## config.mk

```make
export PLATFORM = ihp-sg13g2
export DESIGN_NAME = multicycle_control_flat
export DESIGN_NICKNAME = d
export VERILOG_FILES = /design/src/rtl/mc_pkg.sv /design/src/rtl/multicycle_control_if.sv /design/src/rtl/mc_outdecode.sv /design/src/rtl/multicycle_control.sv /design/src/flat_wrapper.sv
export SDC_FILE = /design/constraint.sdc
export NUM_CORES = 1
export LEC_CHECK = 0
export BUFFER_PORTS_ARGS = -buffer_cell sg13g2_buf_2
export CAP_MARGIN = 30
export CORE_AREA = 20 20 83 86
export DETAILED_ROUTE_END_ITERATION = 16
export DIE_AREA = 0 0 103 106
export SLEW_MARGIN = 10
export SYNTH_ARGS = -nofsm -noshare
export SYNTH_HDL_FRONTEND = slang
export SYNTH_SLANG_ARGS = --single-unit
```

## constraint.sdc

```tcl
create_clock -name clk -period 1.4 [get_ports clk]
set_clock_uncertainty 0.2 [all_clocks]
set_input_delay 0.07 -clock clk [delete_from_list [all_inputs] [get_ports clk]]
set_output_delay 0.07 -clock clk [all_outputs]
set_load 0.005 [all_outputs]
```

## src/rtl/mc_pkg.sv

```systemverilog
// Shared constants for the multi-cycle MIPS-subset sequencer: state codes,
// opcodes, ALU/mux select codes and the bundled control-word type.
package mc_pkg;

   typedef logic [3:0] state_t;

   localparam state_t FETCH   = 4'd0;
   localparam state_t DECODE  = 4'd1;
   localparam state_t MEMADR  = 4'd2;
   localparam state_t MEMRD   = 4'd3;
   localparam state_t MEMWB   = 4'd4;
   localparam state_t MEMWR   = 4'd5;
   localparam state_t EXEC_R  = 4'd6;
   localparam state_t RWB     = 4'd7;
   localparam state_t EXEC_I  = 4'd8;
   localparam state_t IWB     = 4'd9;
   localparam state_t BRANCH  = 4'd10;
   localparam state_t JUMP    = 4'd11;
   localparam state_t ILLEGAL = 4'd12;

   localparam logic [5:0] OP_R     = 6'b000000;
   localparam logic [5:0] OP_ORI   = 6'b001101;
   localparam logic [5:0] OP_ADDIU = 6'b001001;
   localparam logic [5:0] OP_LW    = 6'b100011;
   localparam logic [5:0] OP_SW    = 6'b101011;
   localparam logic [5:0] OP_BEQ   = 6'b000100;
   localparam logic [5:0] OP_J     = 6'b000010;

   localparam logic [2:0] ALU_ADD   = 3'b000;
   localparam logic [2:0] ALU_SUB   = 3'b001;
   localparam logic [2:0] ALU_OR    = 3'b010;
   localparam logic [2:0] ALU_RTYPE = 3'b100;

   localparam logic [1:0] SRCB_RT      = 2'b00;
   localparam logic [1:0] SRCB_FOUR    = 2'b01;
   localparam logic [1:0] SRCB_IMM     = 2'b10;
   localparam logic [1:0] SRCB_IMM_SH2 = 2'b11;

   localparam logic [1:0] PCSRC_ALU    = 2'b00;
   localparam logic [1:0] PCSRC_ALUOUT = 2'b01;
   localparam logic [1:0] PCSRC_JUMP   = 2'b10;

   typedef struct packed {
      logic       PCWr;
      logic       PCWrCond;
      logic       IorD;
      logic       MemRd;
      logic       MemWr;
      logic       IRWr;
      logic       RegDst;
      logic       MemtoReg;
      logic       RegWr;
      logic       ALUSrcA;
      logic [1:0] ALUSrcB;
      logic [2:0] ALUop;
      logic       ExtOp;
      logic [1:0] PCSrc;
      logic       R_type;
      logic       illegal_op;
   } ctrl_t;

endpackage

```

## src/rtl/multicycle_control_if.sv

```systemverilog
// Bundle between the sequencer (master) and the datapath/memory side (slave).
interface multicycle_control_if;
   import mc_pkg::*;

   logic [31:0] instru;
   logic        mem_ready;
   logic        PCWr;
   logic        PCWrCond;
   logic        IorD;
   logic        MemRd;
   logic        MemWr;
   logic        IRWr;
   logic        RegDst;
   logic        MemtoReg;
   logic        RegWr;
   logic        ALUSrcA;
   logic [1:0]  ALUSrcB;
   logic [2:0]  ALUop;
   logic        ExtOp;
   logic [1:0]  PCSrc;
   logic        R_type;
   logic        illegal_op;
   state_t      state;

   modport master (
      input  instru, mem_ready,
      output PCWr, PCWrCond, IorD, MemRd, MemWr, IRWr, RegDst, MemtoReg, RegWr,
             ALUSrcA, ALUSrcB, ALUop, ExtOp, PCSrc, R_type, illegal_op, state
   );

   modport slave (
      output instru, mem_ready,
      input  PCWr, PCWrCond, IorD, MemRd, MemWr, IRWr, RegDst, MemtoReg, RegWr,
             ALUSrcA, ALUSrcB, ALUop, ExtOp, PCSrc, R_type, illegal_op, state
   );

endinterface

```

## src/rtl/mc_outdecode.sv

```systemverilog
// Combinational control-word decode from (state, opcode, mem_ready).
module mc_outdecode
   import mc_pkg::*;
(
   input  state_t     state_i,
   input  logic [5:0] op_i,
   input  logic       mem_ready_i,
   output ctrl_t      ctrl_o
);

   always_comb begin
      ctrl_o = '0;
      case (state_i)
         FETCH: begin
            ctrl_o.MemRd   = 1'b1;
            ctrl_o.ALUSrcB = SRCB_FOUR;
            ctrl_o.ALUop   = ALU_ADD;
            ctrl_o.PCSrc   = PCSRC_ALU;
            // IR and PC commit only in the cycle memory returns the word
            ctrl_o.IRWr    = mem_ready_i;
            ctrl_o.PCWr    = mem_ready_i;
         end
         DECODE: begin
            ctrl_o.ALUSrcB = SRCB_IMM_SH2;
            ctrl_o.ExtOp   = 1'b1;
            ctrl_o.ALUop   = ALU_ADD;
         end
         MEMADR: begin
            ctrl_o.ALUSrcA = 1'b1;
            ctrl_o.ALUSrcB = SRCB_IMM;
            ctrl_o.ExtOp   = 1'b1;
            ctrl_o.ALUop   = ALU_ADD;
         end
         MEMRD: begin
            ctrl_o.MemRd = 1'b1;
            ctrl_o.IorD  = 1'b1;
         end
         MEMWB: begin
            ctrl_o.RegWr    = 1'b1;
            ctrl_o.MemtoReg = 1'b1;
         end
         MEMWR: begin
            ctrl_o.MemWr = 1'b1;
            ctrl_o.IorD  = 1'b1;
         end
         EXEC_R: begin
            ctrl_o.ALUSrcA = 1'b1;
            ctrl_o.ALUSrcB = SRCB_RT;
            ctrl_o.ALUop   = ALU_RTYPE;
            ctrl_o.R_type  = 1'b1;
         end
         RWB: begin
            ctrl_o.RegWr  = 1'b1;
            ctrl_o.RegDst = 1'b1;
         end
         EXEC_I: begin
            ctrl_o.ALUSrcA = 1'b1;
            ctrl_o.ALUSrcB = SRCB_IMM;
            ctrl_o.ExtOp   = (op_i != OP_ORI);
            ctrl_o.ALUop   = (op_i == OP_ORI) ? ALU_OR : ALU_ADD;
         end
         IWB: begin
            ctrl_o.RegWr = 1'b1;
         end
         BRANCH: begin
            ctrl_o.ALUSrcA  = 1'b1;
            ctrl_o.ALUSrcB  = SRCB_RT;
            ctrl_o.ALUop    = ALU_SUB;
            ctrl_o.PCWrCond = 1'b1;
            ctrl_o.PCSrc    = PCSRC_ALUOUT;
         end
         JUMP: begin
            ctrl_o.PCWr  = 1'b1;
            ctrl_o.PCSrc = PCSRC_JUMP;
         end
         ILLEGAL: begin
            ctrl_o.illegal_op = 1'b1;
         end
         default: ctrl_o = '0;
      endcase
   end

endmodule

```

## src/rtl/multicycle_control.sv

```systemverilog
// Multi-cycle sequencer: state register and next-state logic; outputs come
// from mc_outdecode and are forced low whenever reset is asserted.
module multicycle_control
   import mc_pkg::*;
(
   input  logic                 clk,
   input  logic                 rst_n,
   multicycle_control_if.master bus
);

   state_t     state_q, state_d;
   logic [5:0] op;
   ctrl_t      ctrl, ctrl_g;
   logic       unused_instru_bits;

   assign op                 = bus.instru[31:26];
   assign unused_instru_bits = ^bus.instru[25:0];

   always_comb begin
      state_d = state_q;
      case (state_q)
         FETCH:  state_d = bus.mem_ready ? DECODE : FETCH;
         DECODE: begin
            case (op)
               OP_LW, OP_SW:     state_d = MEMADR;
               OP_R:             state_d = EXEC_R;
               OP_ORI, OP_ADDIU: state_d = EXEC_I;
               OP_BEQ:           state_d = BRANCH;
               OP_J:             state_d = JUMP;
               default:          state_d = ILLEGAL;
            endcase
         end
         MEMADR: state_d = (op == OP_LW) ? MEMRD : MEMWR;
         MEMRD:  state_d = bus.mem_ready ? MEMWB : MEMRD;
         MEMWR:  state_d = bus.mem_ready ? FETCH : MEMWR;
         EXEC_R: state_d = RWB;
         EXEC_I: state_d = IWB;
         default: state_d = FETCH;
      endcase
   end

   always_ff @(posedge clk or negedge rst_n) begin
      if (!rst_n) state_q <= FETCH;
      else        state_q <= state_d;
   end

   mc_outdecode u_outdecode (
      .state_i     (state_q),
      .op_i        (op),
      .mem_ready_i (bus.mem_ready),
      .ctrl_o      (ctrl)
   );

   // Gate with rst_n so an in-flight write drops the instant reset asserts
   assign ctrl_g = rst_n ? ctrl : '0;

   assign bus.PCWr       = ctrl_g.PCWr;
   assign bus.PCWrCond   = ctrl_g.PCWrCond;
   assign bus.IorD       = ctrl_g.IorD;
   assign bus.MemRd      = ctrl_g.MemRd;
   assign bus.MemWr      = ctrl_g.MemWr;
   assign bus.IRWr       = ctrl_g.IRWr;
   assign bus.RegDst     = ctrl_g.RegDst;
   assign bus.MemtoReg   = ctrl_g.MemtoReg;
   assign bus.RegWr      = ctrl_g.RegWr;
   assign bus.ALUSrcA    = ctrl_g.ALUSrcA;
   assign bus.ALUSrcB    = ctrl_g.ALUSrcB;
   assign bus.ALUop      = ctrl_g.ALUop;
   assign bus.ExtOp      = ctrl_g.ExtOp;
   assign bus.PCSrc      = ctrl_g.PCSrc;
   assign bus.R_type     = ctrl_g.R_type;
   assign bus.illegal_op = ctrl_g.illegal_op;
   assign bus.state      = rst_n ? state_q : FETCH;

endmodule

```

## src/flat_wrapper.sv

```systemverilog
// flat-port wrapper written by rule: the top's interface ports become plain ports
module multicycle_control_flat import mc_pkg::*;
  (clk, rst_n, bus_instru, bus_mem_ready, bus_PCWr, bus_PCWrCond, bus_IorD, bus_MemRd, bus_MemWr, bus_IRWr, bus_RegDst, bus_MemtoReg, bus_RegWr, bus_ALUSrcA, bus_ALUSrcB, bus_ALUop, bus_ExtOp, bus_PCSrc, bus_R_type, bus_illegal_op, bus_state);
  multicycle_control_if bus_i ();
  input  logic clk;
  input  logic rst_n;
  input wire logic [$bits(bus_i.instru)-1:0] bus_instru;
  input wire logic [$bits(bus_i.mem_ready)-1:0] bus_mem_ready;
  output wire logic [$bits(bus_i.PCWr)-1:0] bus_PCWr;
  output wire logic [$bits(bus_i.PCWrCond)-1:0] bus_PCWrCond;
  output wire logic [$bits(bus_i.IorD)-1:0] bus_IorD;
  output wire logic [$bits(bus_i.MemRd)-1:0] bus_MemRd;
  output wire logic [$bits(bus_i.MemWr)-1:0] bus_MemWr;
  output wire logic [$bits(bus_i.IRWr)-1:0] bus_IRWr;
  output wire logic [$bits(bus_i.RegDst)-1:0] bus_RegDst;
  output wire logic [$bits(bus_i.MemtoReg)-1:0] bus_MemtoReg;
  output wire logic [$bits(bus_i.RegWr)-1:0] bus_RegWr;
  output wire logic [$bits(bus_i.ALUSrcA)-1:0] bus_ALUSrcA;
  output wire logic [$bits(bus_i.ALUSrcB)-1:0] bus_ALUSrcB;
  output wire logic [$bits(bus_i.ALUop)-1:0] bus_ALUop;
  output wire logic [$bits(bus_i.ExtOp)-1:0] bus_ExtOp;
  output wire logic [$bits(bus_i.PCSrc)-1:0] bus_PCSrc;
  output wire logic [$bits(bus_i.R_type)-1:0] bus_R_type;
  output wire logic [$bits(bus_i.illegal_op)-1:0] bus_illegal_op;
  output wire logic [$bits(bus_i.state)-1:0] bus_state;
  assign bus_i.instru = bus_instru;
  assign bus_i.mem_ready = bus_mem_ready;
  assign bus_PCWr = bus_i.PCWr;
  assign bus_PCWrCond = bus_i.PCWrCond;
  assign bus_IorD = bus_i.IorD;
  assign bus_MemRd = bus_i.MemRd;
  assign bus_MemWr = bus_i.MemWr;
  assign bus_IRWr = bus_i.IRWr;
  assign bus_RegDst = bus_i.RegDst;
  assign bus_MemtoReg = bus_i.MemtoReg;
  assign bus_RegWr = bus_i.RegWr;
  assign bus_ALUSrcA = bus_i.ALUSrcA;
  assign bus_ALUSrcB = bus_i.ALUSrcB;
  assign bus_ALUop = bus_i.ALUop;
  assign bus_ExtOp = bus_i.ExtOp;
  assign bus_PCSrc = bus_i.PCSrc;
  assign bus_R_type = bus_i.R_type;
  assign bus_illegal_op = bus_i.illegal_op;
  assign bus_state = bus_i.state;
  multicycle_control u_core (.clk(clk), .rst_n(rst_n), .bus(bus_i));
endmodule
```

==> impl_metrics.json, run 1 <==
{
  "grt_pass1_wl_um": 5180,
  "io_pins": 59,
  "first_pass_iters": 4,
  "fillers": 270,
  "slew_headroom_pct": 92.4,
  "drv_cap": 0,
  "ctsHtreeMaxLevel": 1,
  "final_cell_mix": "buf_2 (35), nor2_1 (15), o21ai_1 (9)",
  "start_kind": "input port",
  "clock-sinks": 4,
  "synth-seq-cells": 4,
  "ir_drop_uv": 6100,
  "rows": 16,
  "fmax_ghz": 0.761,
  "path_buf_inv": 3,
  "instances_no_fill": 139,
  "worst_pin_slew_ns": 0.192,
  "period_share_pct": 93.9,
  "grt_overflow": 0,
  "grt.total_usage_pct": 4.25,
  "drt_iter0_drc": 54,
  "yosysSeqAreaShare_pct": 16.4,
  "clk_latency_ns": 0.13,
  "reg_top3": "u_core.state_q x4",
  "coreArea_um2": 3770,
  "cp.arrival_ns": 1.04,
  "start_util_pct": 31.7,
  "rsz0062_at_grt": "no",
  "drv_fanout": 0,
  "grt_max_degree": 9,
  "min_period_ns": 1.31,
  "critPathTopFamily": "buffers and inverters",
  "drv_slew": 0,
  "vias_per_cell": 6.01,
  "synth_fp_nets": 141,
  "portBuffers": 32,
  "areaGrowthSynthToFinish_pct": 21.4,
  "setup_viol": 0,
  "drive_above_1_share_pct": 28.1,
  "avgSynthCellArea_um2": 11.3,
  "status": "complete, no violations",
  "final_common_cell": "buf_2",
  "cpMostUsedCell": "buf_2",
  "hold_viol": 0,
  "hpwlAfterDp_um": 2630,
  "postRouteAntennaNets": 0,
  "cp_data_required_time_ns": 1.13,
  "synth-main-ff-cell": "dfrbpq_1",
  "dieArea_um2": 10900,
  "cp_cell_sequence": "dlygate4sd3_1 -> buf_2 -> nor2b_1 -> nand4_1 -> nor4_1 -> buf_2",
  "die_width_um": 103,
  "clockBufferDepth": 2,
  "tapcell.inserted": 0,
  "largest_reg_flops": 4,
  "critPathMaxStageDelay_ns": 0.36,
  "syn_area_um2": 1200,
  "clock-root-buffer": "buf_2",
  "n_antenna_cell": 0,
  "critPathMaxFanout": 6,
  "power-per-cell-area_nw_per_um2": 527,
  "cpMaxStageDelayCell": "dlygate4sd3_1",
  "die_h_um": 106,
  "hold_class": "input port to flip-flop",
  "layout.nets": 176,
  "postSynthCellCount": 106,
  "drc": 0,
  "grt_pass1_vias": 828,
  "fin_setup_tns_ns": 0,
  "place_inst": 134,
  "antenna_found_initial": 0,
  "yosysWarningCount": 1,
  "drt-total-wl_um": 3220,
  "endpoint_kind": "output pin",
  "clk_pin_slew_ns": 0.03,
  "p_leak_nw": 148,
  "yosysUniqueCellTypes": 29,
  "numCtsBuffers": 3,
  "vias": 835,
  "drt-wirelength-per-cell_um": 23.2,
  "worstSetupPathType": "input port to output pin",
  "largest_register": "u_core.state_q",
  "cts_setup_buffers": 0,
  "cts_tree": "done",
  "gp_congestion": 0.535
}
==> worst paths after layout <==
kind	from	to	slack (ns)	cells past startpoint
worst max-delay path	bus_instru[30]	bus_ALUop[1]	0.09	6
worst min-delay path	bus_instru[26]	u_core.state_q[1]$_DFF_PN0_	0.04	5
worst max register to register	u_core.state_q[2]$_DFF_PN0_	u_core.state_q[0]$_DFF_PN0_	0.23	4
worst min register to register	u_core.state_q[0]$_DFF_PN0_	u_core.state_q[2]$_DFF_PN0_	0.27	3
max in group asynchronous	rst_n	u_core.state_q[1]$_DFF_PN0_	0.63	2
min in group asynchronous	rst_n	u_core.state_q[3]$_DFF_PN0_	0.34	2
==> tightest hold or removal path, delay by kind of cell <==
kind / cells / cell delay, ns
AO/OA/AOI/OAI: 1 / 0.06
buffers and inverters: 2 / 0.11
AND/OR/NAND/NOR: 2 / 0.11
==> stage by stage <==
step	instance area [um2]	power [W]	util, %	hold slack (ns)	worst slack, ns
after floorplan	1200	0.000577	-	-0.0330	0.390
after global placement	1390	0.000681	36.7	0.114	0.249
after detailed placement	1390	0.000690	36.7	0.119	0.254
after CTS	1450	0.000765	38.3	0.0378	0.0480
after global routing	1450	0.000836	38.5	0.0711	0.0154
final	1450	0.000765	38.5	0.0433	0.0856
==> per-layer routing <==
metal / routed length [um] / vias to the layer above / global-route usage, %
Metal5: 0 / - / 0
Metal4: 79 / 0 / 0
Metal3: 1410 / 22 / 6.02
Metal2: 1730 / 383 / 11.9
Metal1: - / 430 / -
==> report_power, final <==
part           total [W]  internal, W  switching [W]
sequential      0.000248     0.000209      0.0000387
clock          0.0000678    0.0000417      0.0000260
combinational   0.000450     0.000196       0.000254
==> cells in the mapped netlist, drive strengths merged, types with 3 or more instances <==
cell    number  area, um2
nand3b       4       50.8
inv          7       39.9
a21o         3       38.1
nor2        16        120
nor3         8       79.8
nand3        5       45.4
a21oi        8       72.6
buf         10        145
nor4         5       54.4
dfrbpq       4        196
nand2b       5       45.4
nor2b        5       45.4
nand2        6       43.5
o21ai        9       81.6
==> final cells by class <==
cell class | instances | area (um2) | share of cell area (%)
clock buffers | 3 | 27.2 | 1.87
inverters | 7 | 39.9 | 2.75
multi-input cells | 85 | 824 | 56.7
flip-flops and latches | 4 | 196 | 13.5
repair buffers | 40 | 367 | 25.2
==> cells by family after synthesis <==
logic type / after synthesis / share of synthesized area (%)
AOI/OAI and AO/OA: 22 / 18.2
xor gates and xnor gates: 2 / 2.42
buffers and inverters: 17 / 15.5
DFF: 4 / 16.4
muxes: 1 / 1.52
and+or+nand+nor: 60 / 46.1
==> repair_timing <==
item,in CTS,in global routing
hold endpoints to repair,5,0
endpoints found under the setup margin,0,2
hold buffers,2,0
resized for setup,0,1
Note: power is estimated with default switching activity, not from simulation.
==> run 2, diff against run 1 <==
--- a/config.mk
+++ b/config.mk
@@ -7,9 +7,9 @@
 export LEC_CHECK = 0
 export BUFFER_PORTS_ARGS = -buffer_cell sg13g2_buf_2
 export CAP_MARGIN = 30
-export CORE_AREA = 20 20 83 86
+export CORE_AREA = 18 18 81 84
 export DETAILED_ROUTE_END_ITERATION = 16
-export DIE_AREA = 0 0 103 106
+export DIE_AREA = 0 0 99 102
 export SLEW_MARGIN = 10
 export SYNTH_ARGS = -nofsm -noshare
 export SYNTH_HDL_FRONTEND = slang
==> run 2 against run 1 <==
Clock power is 2% higher; power is 0.15% higher; fmax is 1.1% lower; die area is 7.5% lower; combinational power hardly changed; cell count stayed put; core utilization is 2.2 points lower; via count is 1.1% lower; sequential share of layout area hardly changed; non-clock buffer count stayed put.
==> impl_metrics.json, run 2 (same netlist as run 1, synthesis figures left out) <==
{
  "postRouteAntennaNets": 0,
  "cp.arrival_ns": 1.06,
  "tapcell.inserted": 0,
  "start_util_pct": 29.9,
  "multi_input_area_um2": 824,
  "vias_per_cell": 5.94,
  "slew_headroom_pct": 93.0,
  "setup_viol": 0,
  "grt_pass1_wl_um": 4980,
  "grt_overflow": 0,
  "fmax_ghz": 0.752,
  "coreArea_um2": 4010,
  "n_antenna_cell": 0,
  "layout.nets": 176,
  "largest_register": "u_core.state_q",
  "worstSetupPathType": "input port to output pin",
  "hold_viol": 0,
  "grt_pass1_vias": 823,
  "p_leak_nw": 163,
  "fin_setup_tns_ns": 0,
  "start_kind": "input port",
  "hold_class": "input port to flip-flop",
  "instances_no_fill": 139,
  "grt.total_usage_pct": 4.32,
  "status": "complete, no violations",
  "seqPwrFrac_pct": 32.1,
  "die_h_um": 102,
  "io_pins": 59,
  "cp_data_required_time_ns": 1.13,
  "wl_metal4_um": 61,
  "drt_iter0_drc": 55,
  "portBuffers": 32,
  "place_ws_ns": 0.262,
  "drive_above_1_share_pct": 28.8,
  "largest_reg_flops": 4,
  "drv_fanout": 0,
  "fillers": 283,
  "clock-root-buffer": "buf_2",
  "numCtsBuffers": 3,
  "gp_congestion": 0.485,
  "drv_cap": 0,
  "reg_top3": "u_core.state_q x4",
  "pwr-share-clk_pct": 9.0,
  "areaGrowthSynthToFinish_pct": 21.5,
  "ir_drop_uv": 4230,
  "critPathMaxFanout": 6,
  "drc": 0,
  "first_pass_iters": 4,
  "die_width_um": 99,
  "drt-total-wl_um": 3090,
  "setup_ws_ns": 0.0711,
  "wirelength_metal2_um": 1840,
  "clk_latency_ns": 0.14,
  "cts_setup_buffers": 0,
  "placed_cell_area_um2": 1390,
  "rows": 17,
  "p_int_w": 0.000447,
  "period_share_pct": 94.9,
  "min_period_ns": 1.33,
  "vias": 826,
  "rsz0062_at_grt": "no",
  "p_switching_w": 0.000320,
  "regArea_um2": 196,
  "clk_pin_slew_ns": 0.03,
  "dieArea_um2": 10100,
  "grt_max_degree": 9,
  "clockBufferDepth": 2,
  "p_comb_share_pct": 58.9,
  "final_common_cell": "buf_2",
  "antenna_found_initial": 0,
  "design_area_um2": 1460,
  "worst_pin_slew_ns": 0.175,
  "rrSetupSlack_ns": 0.24,
  "clock-sinks": 4,
  "power.switching_fraction_pct": 41.7,
  "final_cell_mix": "buf_2 (36), nor2_1 (15), o21ai_1 (9)",
  "drv_slew": 0,
  "place_inst": 134,
  "endpoint_kind": "output pin",
  "wl_metal3_um": 1190,
  "ctsHtreeMaxLevel": 1,
  "hpwlAfterDp_um": 2520,
  "cts_tree": "done",
  "drt-wirelength-per-cell_um": 22.2,
  "utilization_pct": 36.3,
  "power-per-cell-area_nw_per_um2": 527
}
## run 2: cell count changes in the layout (fill, tap and decap cells not counted)
cell,change
buf_2,+1
buf_1,-1
## run 2: repair_timing
item | CTS | global route
hold buffers | 2 | 0
endpoints found under the hold margin | 5 | 0
resized for setup | 0 | 1
setup endpoints to repair | 0 | 1
## run 2: layout make-up
class	instances	share of cell area [%]
Sequential cell	4	13.5
Multi-Input combinational cell	85	56.6
Inverter	7	2.74
Timing Repair Buffer	40	25.3
Clock buffer	3	1.87
## run 2: worst paths after layout
kind	startpoint	endpoint	depth (start not counted)
hold / removal	bus_instru[26]	u_core.state_q[1]$_DFF_PN0_	5
hold reg to reg	u_core.state_q[2]$_DFF_PN0_	u_core.state_q[3]$_DFF_PN0_	2
setup reg to reg	u_core.state_q[2]$_DFF_PN0_	u_core.state_q[0]$_DFF_PN0_	4
min in group asynchronous	rst_n	u_core.state_q[0]$_DFF_PN0_	2
setup / recovery	bus_instru[30]	bus_ALUop[1]	6
max in group asynchronous	rst_n	u_core.state_q[1]$_DFF_PN0_	2
## run 2: layer usage
metal / track usage [%] / vias up / part of all wire, %
Metal5: 0 / - / 0
Metal4: 0 / 0 / 2.0
Metal3: 5.83 / 20 / 39
Metal2: 12.1 / 375 / 59
Metal1: - / 431 / -
## run 2: power by group through the flow
stage	logic (W)	clock network (W)	registers, W
floorplan	0.000353	0	0.000224
detailed placement	0.000439	0	0.000247
finish	0.000451	0.0000690	0.000246
global placement	0.000434	0	0.000245
CTS	0.000445	0.0000702	0.000246
global route	0.000502	0.0000767	0.000250
## run 2: critical path: stages
cell,delay [ns]
dlygate4sd3_1,0.36
buf_2,0.10
nor2b_1,0.10
nand4_1,0.18
nor4_1,0.13
buf_2,0.12
## run 2: metrics by stage
| step | hold WS (ns) | total power, W |
|---|---|---|
| 3_3_place_gp | 0.115 | 0.000679 |
| 4_1_cts | 0.0341 | 0.000761 |
| 2_1_floorplan | -0.0330 | 0.000577 |
| 6_report | 0.0357 | 0.000767 |
| 3_5_place_dp | 0.116 | 0.000686 |
| 5_1_grt | 0.0714 | 0.000828 |
